===== config.mk =====
export PLATFORM = asap7
export DESIGN_NAME = ras_ckpt
export DESIGN_NICKNAME = d
export VERILOG_FILES = /design/src/rtl/core_types_pkg.sv /design/src/rtl/ras_ckpt.sv
export SDC_FILE = /design/constraint.sdc
export NUM_CORES = 1
export LEC_CHECK = 0
export ABC_AREA = 1
export BUFFER_PORTS_ARGS = -buffer_cell BUFx2_ASAP7_75t_R
export CAP_MARGIN = 20
export CELL_PAD_IN_SITES_DETAIL_PLACEMENT = 2
export CELL_PAD_IN_SITES_GLOBAL_PLACEMENT = 2
export CORE_ASPECT_RATIO = 0.8
export CORE_MARGIN = 1
export CORE_UTILIZATION = 46
export CORNER = TC
export DETAILED_ROUTE_END_ITERATION = 16
export PLACE_DENSITY = 0.95
export RECOVER_POWER = 100
export SYNTH_ARGS = -nofsm -noshare
export SYNTH_HDL_FRONTEND = slang
export SYNTH_SLANG_ARGS = --single-unit

===== constraint.sdc =====
# times in ps, capacitances in fF
create_clock -name CLK -period 1150 [get_ports CLK]
set_clock_uncertainty 5 [all_clocks]
set_input_delay 57.5 -clock CLK [delete_from_list [all_inputs] [get_ports CLK]]
set_output_delay 57.5 -clock CLK [all_outputs]
set_load 2 [all_outputs]

===== src/rtl/core_types_pkg.sv =====
// Shared front-end types: RAS geometry and the fetch checkpoint record.
// Latency: n/a (types and constants only).
// Backpressure: n/a.
package core_types_pkg;

    localparam int RAS_ENTRIES      = 8;
    localparam int RAS_INDEX_WIDTH  = $clog2(RAS_ENTRIES);
    localparam int RAS_COUNT_WIDTH  = RAS_INDEX_WIDTH + 1;
    localparam int RAS_TARGET_WIDTH = 31;   // PC[31:1]

    // Snapshot that fetch takes on every predicted branch and hands back on a mispredict.
    typedef struct packed {
        logic [RAS_INDEX_WIDTH-1:0] ptr;
        logic [RAS_COUNT_WIDTH-1:0] count;
    } ras_ckpt_t;

endpackage


===== src/rtl/ras_ckpt.sv =====
// Return address stack with checkpoint/restore of top pointer and occupancy.
// Latency: reads are combinational from registered state; updates take effect next edge.
// Backpressure: none - every push/pop/restore is accepted in the cycle it is asserted.
//
// Ports:
//   CLK, RST                      clock, async active-high reset
//   push_valid_in/push_target_in  call: push a return target
//   pop_valid_in                  return: pop the top
//   restore_valid_in/_ptr_in/_count_in  mispredict: reload pointer and occupancy
//   ret_target_out/ret_valid_out  predicted return target, stack non-empty
//   ptr_out/count_out             checkpoint source
//   overflow_out                  registered pulse: a push overwrote the oldest live entry
module ras_ckpt #(
    parameter int RAS_ENTRIES      = core_types_pkg::RAS_ENTRIES,
    parameter int RAS_INDEX_WIDTH  = $clog2(RAS_ENTRIES),
    parameter int RAS_COUNT_WIDTH  = RAS_INDEX_WIDTH + 1,
    parameter int RAS_TARGET_WIDTH = core_types_pkg::RAS_TARGET_WIDTH
) (
    input  logic                        CLK,
    input  logic                        RST,
    input  logic                        push_valid_in,
    input  logic [RAS_TARGET_WIDTH-1:0] push_target_in,
    input  logic                        pop_valid_in,
    input  logic                        restore_valid_in,
    input  logic [RAS_INDEX_WIDTH-1:0]  restore_ptr_in,
    input  logic [RAS_COUNT_WIDTH-1:0]  restore_count_in,
    output logic [RAS_TARGET_WIDTH-1:0] ret_target_out,
    output logic                        ret_valid_out,
    output logic [RAS_INDEX_WIDTH-1:0]  ptr_out,
    output logic [RAS_COUNT_WIDTH-1:0]  count_out,
    output logic                        overflow_out
);

    localparam logic [RAS_COUNT_WIDTH-1:0] FULL_CNT = RAS_COUNT_WIDTH'(RAS_ENTRIES);
    localparam logic [RAS_INDEX_WIDTH-1:0] ONE_IDX  = RAS_INDEX_WIDTH'(1);
    localparam logic [RAS_COUNT_WIDTH-1:0] ONE_CNT  = RAS_COUNT_WIDTH'(1);

    logic [RAS_INDEX_WIDTH-1:0]  ptr_q, ptr_d;
    logic [RAS_COUNT_WIDTH-1:0]  count_q, count_d;
    logic                        overflow_q, overflow_d;
    logic [RAS_TARGET_WIDTH-1:0] entry_q [RAS_ENTRIES];
    logic [RAS_TARGET_WIDTH-1:0] entry_d [RAS_ENTRIES];
    logic                        wr_en;
    logic [RAS_INDEX_WIDTH-1:0]  wr_idx;
    logic                        empty, full;

    assign empty = (count_q == '0);
    assign full  = (count_q == FULL_CNT);

    always_comb begin
        ptr_d      = ptr_q;
        count_d    = count_q;
        overflow_d = 1'b0;
        wr_en      = 1'b0;
        wr_idx     = ptr_q;
        if (restore_valid_in) begin
            // Checkpoint counts wider than the stack are clamped; entries are left alone.
            ptr_d   = restore_ptr_in;
            count_d = (restore_count_in > FULL_CNT) ? FULL_CNT : restore_count_in;
        end else if (push_valid_in && pop_valid_in) begin
            // Coroutine jump: replace the top in place.
            wr_en  = 1'b1;
            wr_idx = ptr_q;
            if (empty) begin
                count_d = ONE_CNT;
            end
        end else if (push_valid_in) begin
            ptr_d  = ptr_q + ONE_IDX;
            wr_en  = 1'b1;
            wr_idx = ptr_q + ONE_IDX;
            if (full) begin
                overflow_d = 1'b1;   // ring wrapped onto the oldest live entry
            end else begin
                count_d = count_q + ONE_CNT;
            end
        end else if (pop_valid_in) begin
            // Underflow still moves the pointer so the stale entry serves as a guess.
            ptr_d = ptr_q - ONE_IDX;
            if (!empty) begin
                count_d = count_q - ONE_CNT;
            end
        end
    end

    always_comb begin
        entry_d = entry_q;
        if (wr_en) begin
            entry_d[wr_idx] = push_target_in;
        end
    end

    always_ff @(posedge CLK or posedge RST) begin
        if (RST) begin
            ptr_q      <= '0;
            count_q    <= '0;
            overflow_q <= 1'b0;
            for (int i = 0; i < RAS_ENTRIES; i++) begin
                entry_q[i] <= '0;
            end
        end else begin
            ptr_q      <= ptr_d;
            count_q    <= count_d;
            overflow_q <= overflow_d;
            entry_q    <= entry_d;
        end
    end

    assign ret_target_out = entry_q[ptr_q];
    assign ret_valid_out  = !empty;
    assign ptr_out        = ptr_q;
    assign count_out      = count_q;
    assign overflow_out   = overflow_q;

endmodule


After elaboration in Yosys (flattened, before gate mapping):

Index checks and enable logic that the tools add are counted.

* flip-flop bits (word level): 256
* input port bits: 43
* logic and storage cells: 62
* output and inout port bits: 40

* equal/unequal tests: 5
* mux-type cells: 28
* add/subtract/negate cells: 4
* bitwise operators: 2
* reductions and logical operators: 8
* magnitude comparators: 4

Operators with widths (count)
* $bwmux W248: 1
* $bmux W31 S3: 1
* $demux W31 S3: 1
* $mux W31: 3
* $mux W4: 8
* $mux W3: 7
* $ge A4 B4 Y1 const B: 2
* $ne A4 B3 Y1 const B: 2
* $not A3 Y4: 2
* $mux W1: 7
* $add A4 B1 Y4 const B: 1
* $eq A4 B4 Y1 const B: 1
* $gt A4 B4 Y1 const B: 1
* $logic_not A4 Y1: 1
* $lt A4 B1 Y1 const B: 1
* $reduce_and A4 Y1: 1
* $reduce_bool A4 Y1: 1
* $sub A4 B1 Y4 const B: 1
* $add A3 B1 Y3 const B: 1
* $ne A3 B3 Y1 const B: 1
* $reduce_bool A3 Y1: 1
* $sub A3 B1 Y3 const B: 1
* $logic_and A1 B1 Y1: 2
* $ne A2 B2 Y1 const B: 1
* 2 further kinds: 2

Longest topological paths before layout:

Gate-level depths: netlist of run 1.

* word-level depth: 10
* mapped depth: 11
* gate-level depth less buffers: 8

Worst setup path before layout of run 1:

OpenSTA, ideal clock, no wires.

* path type: input -> register
* start: in restore_valid_in
* end: reg entry_q[0] in the netlist's numbering
* path buffers: 2
* data required time: 1119.6 ps
* library setup time: 25.4 ps
* stages: 10
* arrival: 287.6 ps
* slack: 832.0 ps
* cell sequence: BUFx3 > INVx2 > NAND3x1 > NOR2x1 > NOR2x2 > NAND2x2 > INVx3 > NAND2x2 > BUFx3 > OAI21x1

* word-level cells in the longest chain between the ends: 7
* elaborated cells on any way between the ends: 9
* those cells by class: 2 x order compare; 5 x mux; 1 x bitwise; 1 x reduce/logical

Ends and longest elaborated chain
* start, declared: RTL line ras_ckpt.sv:24 `input logic restore_valid_in,`
* $mux W3: RTL line ras_ckpt.sv:56 `if (restore_valid_in) begin`
* $not A3 Y4 (not written as such): RTL line ras_ckpt.sv:88 `entry_d[wr_idx] = push_target_in;`
* $ge A4 B4 Y1 (not written as such) or $lt A4 B1 Y1 (tied branches): RTL line ras_ckpt.sv:88
* $logic_and A1 B1 Y1 (not written as such): RTL line ras_ckpt.sv:88
* $mux W31 (not written as such): RTL line ras_ckpt.sv:88
* $demux W31 S3: RTL line ras_ckpt.sv:88
* $bwmux W248: RTL line ras_ckpt.sv:88
* end signal, assigned: RTL line ras_ckpt.sv:104 `entry_q <= entry_d;`
* end, declared: RTL line ras_ckpt.sv:41 `logic [RAS_TARGET_WIDTH-1:0] entry_q [RAS_ENTRIES];`

Parallel ways exist; a longest one is shown, timed or not.
A chain may end at the register's enable or synchronous reset.

Worst setup path after layout of run 1:

* start: reg ptr_q[0] (netlist: ptr_out[0])
* end: reg entry_q[5] in the netlist's numbering

* word-level cells in the longest chain between the ends: 10
* elaborated cells on any way between the ends: 11
* those cells by class: 1 x add/sub; 2 x order compare; 6 x mux; 1 x bitwise; 1 x reduce/logical

Ends and longest elaborated chain
* start, declared: RTL line ras_ckpt.sv:38 `logic [RAS_INDEX_WIDTH-1:0] ptr_q, ptr_d;`
* start signal, assigned: RTL line ras_ckpt.sv:101 `ptr_q <= ptr_d;`
* $add A3 B1 Y3: RTL line ras_ckpt.sv:70 `wr_idx = ptr_q + ONE_IDX;`
* $mux W3: RTL line ras_ckpt.sv:67 `end else if (push_valid_in) begin`
* $mux W3: RTL line ras_ckpt.sv:60 `end else if (push_valid_in && pop_valid_in) begin`
* $mux W3 *: RTL line ras_ckpt.sv:56
* $not A3 Y4 (not written as such) *: RTL line ras_ckpt.sv:88
* $ge A4 B4 Y1 (not written as such) or $lt A4 B1 Y1 (tied branches): RTL line ras_ckpt.sv:88
* $logic_and A1 B1 Y1 (not written as such): RTL line ras_ckpt.sv:88
* $mux W31 (not written as such): RTL line ras_ckpt.sv:88
* $demux W31 S3 *: RTL line ras_ckpt.sv:88
* $bwmux W248 *: RTL line ras_ckpt.sv:88

Every way passes the cells marked *; elsewhere a longest branch is shown, timed or not.

==> results of run 1 <==
[flip-flops by register name, indices dropped and copies added (netlist names)]
register,flops
overflow_out,1
entry_q,248
ptr_out,3
count_out,4
[cells by family after synthesis]
logic type | Yosys count | synth area share
AO/OA/AOI/OAI | 655 | 0.273
buffers and inverters | 481 | 0.111
AND/OR/NAND/NOR | 444 | 0.216
flip-flops | 256 | 0.394
XOR/XNOR | 7 | 0.00456
adder cells (fa/ha/maj) | 1 | 0.000829
other | 1 | 0.000178
[how the worst max path moves through the flow]
stage / end / slack (ps) / cells past startpoint
2_1_floorplan: count_out[0] / 381 / 1
3_3_place_gp: entry_q[221] / 526 / 8
3_5_place_dp: entry_q[181] / 505 / 8
4_1_cts: ret_target_out[25] / 462 / 8
5_1_grt: entry_q[25] / 173 / 7
6_report: entry_q[5] / 138 / 8
[final cells by class]
type / instances / area [µm²] / area share
clock buffers: 25 / 6.14 / 0.0232
clock inverters: 3 / 0.292 / 0.00110
inverters: 306 / 13.6 / 0.0515
multi-input cells: 1107 / 122 / 0.460
flip-flops and latches: 256 / 97.0 / 0.366
well taps: 191 / 5.57 / 0.0210
tie cells: 256 / 11.2 / 0.0423
repair buffers: 110 / 9.14 / 0.0345
[power breakdown]
| part | internal (mW) | switching (mW) |
|---|---|---|
| clock | 0.112 | 0.0997 |
| sequential | 0.452 | 0.0843 |
| combinational | 0.232 | 0.391 |
| total | 0.796 | 0.575 |
[critical path, delay by kind of cell (launching register included)]
kind / cells / cell delay [ps]
AO/OA/AOI/OAI: 3 / 188
buffers and inverters: 4 / 372
flip-flops: 1 / 62
AND/OR/NAND/NOR: 1 / 55
[layer usage]
metal	global-route usage	up-vias	wire [µm]	part of all wire
M1	-	6075	-	-
M2	0.291	10388	2300	0.34
M3	0.282	1103	3550	0.53
M4	0.0294	116	709	0.11
M5	0.0155	4	138	0.021
M6	0	2	4	0.00060
M7	0	-	5	0.00075
[Yosys cell counts, drive strengths merged]
| cell type | count | area [µm²] |
|---|---|---|
| TIEHI | 1 | 0.0437 |
| OR3 | 2 | 0.175 |
| AO22 | 1 | 0.131 |
| AOI22 | 2 | 0.292 |
| AND2 | 1 | 0.0875 |
| DFFASRHQN | 256 | 97.0 |
| NOR3 | 64 | 10.3 |
| FA | 1 | 0.204 |
| OA21 | 3 | 0.306 |
| OR2 | 1 | 0.0875 |
| NAND3 | 128 | 20.5 |
| NOR2 | 75 | 6.79 |
| AOI21 | 72 | 8.40 |
| AO21 | 314 | 27.5 |
| BUF | 175 | 13.7 |
| AND3 | 3 | 0.262 |
| NAND2 | 170 | 15.1 |
| INV | 306 | 13.6 |
| XOR2 | 7 | 1.12 |
| OAI21 | 262 | 30.6 |
| AOI211 | 1 | 0.175 |
[stage by stage]
step                      hold WS [ps]  instances
after floorplan                   60.0       2100
after global placement            61.6       2217
after detailed placement          62.3       2217
after CTS                         3.58       2250
after global routing              4.04       2254
final                             5.06       2254
==> flow_summary.yaml, run 1 <==
routing:
  drcViolationCount: 0
  drtIter0Drc: 305
  vias: 17688
  ant_nets: 0
  finalWirelength_mm: 6.71
  via_per_inst: 7.85
  firstDrtPassIters: 4
  wl_per_cell_um: 2.98
clock_network:
  clk_pin_slew_ps: 17
  clkSinkCount: 256
  clk_latency_ps: 87
  htreeDepth: 1
  cts_buffer_depth: 3
  cts_resized: 0
  cts_setup_buffers: 0
  cts_buffers: 16
  cts_tree: "built"
  cts_root_buf: "BUFx8"
  cts_hold_buffers: 5
placed_design:
  place_ws_ps: 505
  place_area_um2: 258
  port-buffer-count: 82
  place_congestion: 0.563
  hpwl_mm: 3.75
worst_setup_path:
  r2r_cells: 8
  worstPathMaxFanout: 129
  arrival_ps: 1080
  path_class: "reg2reg"
  crit_slowest_cell: "INVx1"
  worstPathCellList: "BUFx6f, INVx1, AOI21x1, INVx1, NAND3x1, BUFx10, OAI21x1, OAI21x1"
  slowest_delay_ps: 244
  cp-startpoint: "ptr_out[0]"
  cp-start-kind: "register"
  r2r-start: "ptr_out[0]"
  critPathRequiredTime_ps: 1217
  cp-end-kind: "register"
  worst_r2r_endpoint: "entry_q[5]"
  r2r_setup_slack_ps: 138
global_route:
  grt_pass1_vias: 17199
  grt_pass1_wl_mm: 10.1
  track_usage: 0.128
  grt_max_degree: 171
  overflow: 0
sta:
  setup_ws_ps: 138
  min_period_ps: 1012
  hold_viol: 0
  rsz0062_at_grt: "false"
  fmax_ghz: 0.988
  setup_violations: 0
  slew_headroom: -1.40
  tns_ps: 0
  finalCritPeriodShare: 0.880
  finalMaxSlewViolations: 610
  tightest_slew_ps: 768
worst_hold_path:
  whs_endpoint: "ptr_out[2]"
  min_path_cells: 4
  hold_path_startpoint: "restore_ptr_in[2]"
  hp-class: "in2reg"
yosys:
  synthCells: 1845
  synth_seq_cells: 256
  ys_seq_area_frac: 0.394
  synth_area_um2: 246
  yosys_warnings: 1
  yosys.cell_types.count: 29
  syn_area_per_cell_um2: 0.134
status:
  failed_checks: "slew limit"
  status: "finished, violations left"
layout:
  finalNetCount: 2097
  final_common_cell: "AO21x1"
  fillers: 3472
  post-route-util: 0.500
  layout-drive-gt1-share: 0.0795
  finalInstanceArea_um2: 265
  synthToLayoutAreaGrowth_pct: 7.50
  layout_common_cells: "AO21x1, INVx1, OAI21x1"
  n_antenna_cell: 0
floorplan:
  top_level_ports: 83
  start_util: 0.465
  coreArea_um2: 530
  die_h_um: 22.7
  die-area_um2: 633
  rows: 76
  die_w_um: 27.9
power:
  power_mw: 1.37
  p_per_area_nw_per_um2: 5180
  p_leak_nw: 150
  ir_worst_vdd_mv: 1.60
run:
  cap_violations: 0
No activity file was read; power rests on OpenSTA's default activity.
==> run 2: changes to the inputs <==
CORE_UTILIZATION = 38   (was 46)
PLACE_DENSITY = 0.85   (was 0.95)
clock period = 845 ps   (was 1150 ps; I/O delays follow)
==> run 2 against run 1 <==
Net effect: the run ends with capacitance limit, slew limit unresolved; sequential share of layout area fell by 0.65 points; utilization decreased by 8.2 points; non-clock buffer count grew 54; die area is 19% higher; combinational power is 35% higher; sequential power increased by 35%; critical path depth did not move; setup slack gained 28 ps; final area rose by 1.8%; flip-flop and latch count is the same; highest routed layer is now M6.
==> flow_summary.yaml, run 2 (synthesis gave the netlist of run 1 again) <==
power:
  p_per_area_nw_per_um2: 6910
  ir_worst_vdd_mv: 1.86
  power_mw: 1.86
  p_leak_nw: 154
layout:
  largest_register_ffs: 248
  finalNetCount: 2152
  layout-drive-gt1-share: 0.103
  synthToLayoutAreaGrowth_pct: 9.44
  layout_common_cells: "AO21x1, INVx1, OAI21x1"
  final_common_cell: "AO21x1"
  post-route-util: 0.419
  largest_register: "entry_q"
  n_antenna_cell: 0
floorplan:
  rows: 84
  top_level_ports: 83
  die_w_um: 30.5
  die_h_um: 24.8
  start_util: 0.382
  die-area_um2: 755
  coreArea_um2: 644
routing:
  drtIter0Drc: 239
  drcViolationCount: 0
  ant_nets: 0
  finalWirelength_mm: 6.68
  firstDrtPassIters: 4
  wl_per_cell_um: 2.87
  via_per_inst: 7.68
  vias: 17903
worst_setup_path:
  cp-end-kind: "register"
  crit_cells: 8
  slowest_delay_ps: 149
  cp-start-kind: "register"
  critPathRequiredTime_ps: 904
  worstPathCellList: "BUFx2, INVx1, AOI21x1, NOR2x1, NAND2x2, BUFx2, NOR3x1, NOR2x1"
  worstPathMaxFanout: 66
  cpLargestDelayFamily: "buffers and inverters"
  path_class: "reg2reg"
  worst_r2r_endpoint: "entry_q[158]"
  r2r_cells: 8
  cp_num_buf_inv: 3
  r2r_setup_slack_ps: 166
  crit_slowest_cell: "BUFx2"
  arrival_ps: 738
  r2r-start: "ptr_out[1]"
clock_network:
  cts_root_buf: "BUFx8"
  cts_buffer_depth: 3
  clk_pin_slew_ps: 22
  clkSinkCount: 256
  clk_latency_ps: 89
  htreeDepth: 1
  cts_buffers: 17
  cts_tree: "built"
  cts_resized: 0
placed_design:
  port-buffer-count: 82
  hpwl_mm: 3.95
  place_congestion: 0.544
  place_ws_ps: 298
sta:
  hold_viol: 0
  tightest_slew_ps: 546
  fmax_ghz: 1.47
  min_period_ps: 679
  worst_hold_slack_ps: 4.29
  finalMaxSlewViolations: 322
  tns_ps: 0
  setup_ws_ps: 166
  setup_violations: 0
  slew_headroom: -0.706
  finalCritPeriodShare: 0.804
  rsz0062_at_grt: "false"
worst_hold_path:
  min_path_cells: 4
  hp-class: "in2reg"
  hold_path_startpoint: "push_target_in[13]"
  whs_endpoint: "entry_q[44]"
global_route:
  grt_pass1_vias: 17168
  overflow: 0
  grt_max_degree: 108
  track_usage: 0.106
  grt_pass1_wl_mm: 10.1
status:
  status: "finished, violations left"
  failed_checks: "capacitance limit, slew limit"
run:
  cap_violations: 3
[run 2: worst register-to-register path: stages, from the launching register on]
cell and delay (ps):
DFFASRHQNx1 61, BUFx2 132, INVx1 50, AOI21x1 29, NOR2x1 42, NAND2x2 94, BUFx2 159, NOR3x1 64
NOR2x1 19
[run 2: power breakdown]
group	total, mW	internal [mW]	switching, mW
sequential	0.726	0.616	0.110
combinational	0.839	0.316	0.523
clock	0.298	0.155	0.143
total	1.86	1.09	0.776
[run 2: layout make-up]
cell class              instances  area [µm²]
well taps                     211        6.15
clock inverters                 6       0.904
multi-input cells            1107         122
flip-flops and latches        256        97.0
tie cells                     256        11.2
repair buffers                164        12.8
inverters                     306        13.5
clock buffers                  24        6.09
fillers                      3976         375
[run 2: stage by stage]
step | area, µm² | std cells
after floorplan | 258 | 2100
after global placement | 260 | 2252
after CTS | 271 | 2330
after detailed placement | 260 | 2252
final | 270 | 2330
after global routing | 270 | 2330
[run 2: worst max-delay path by stage]
stage / start / slack [ps] / to
detailed placement: ptr_out[1] / 298 / entry_q[158]
CTS: ptr_out[0] / 260 / ret_target_out[17]
global placement: ptr_out[1] / 308 / entry_q[160]
finish: ptr_out[1] / 166 / entry_q[158]
global route: ptr_out[0] / 139 / entry_q[167]
floorplan: RST / 91 / count_out[0]
[run 2: metal layers]
layer | part of all wire | wire [µm] | vias up | GRT usage
M6 | 0.00090 | 6 | 0 | 0
M7 | 0 | 0 | - | 0
M4 | 0.087 | 581 | 105 | 0.0226
M3 | 0.52 | 3460 | 877 | 0.231
M5 | 0.017 | 112 | 2 | 0.0117
M2 | 0.38 | 2510 | 10733 | 0.246
M1 | - | - | 6186 | -
[run 2: what timing repair did]
item                                   in CTS  in global routing
setup buffers                               0                  0
hold buffers                               48                  0
endpoints found under the hold margin     302                  0
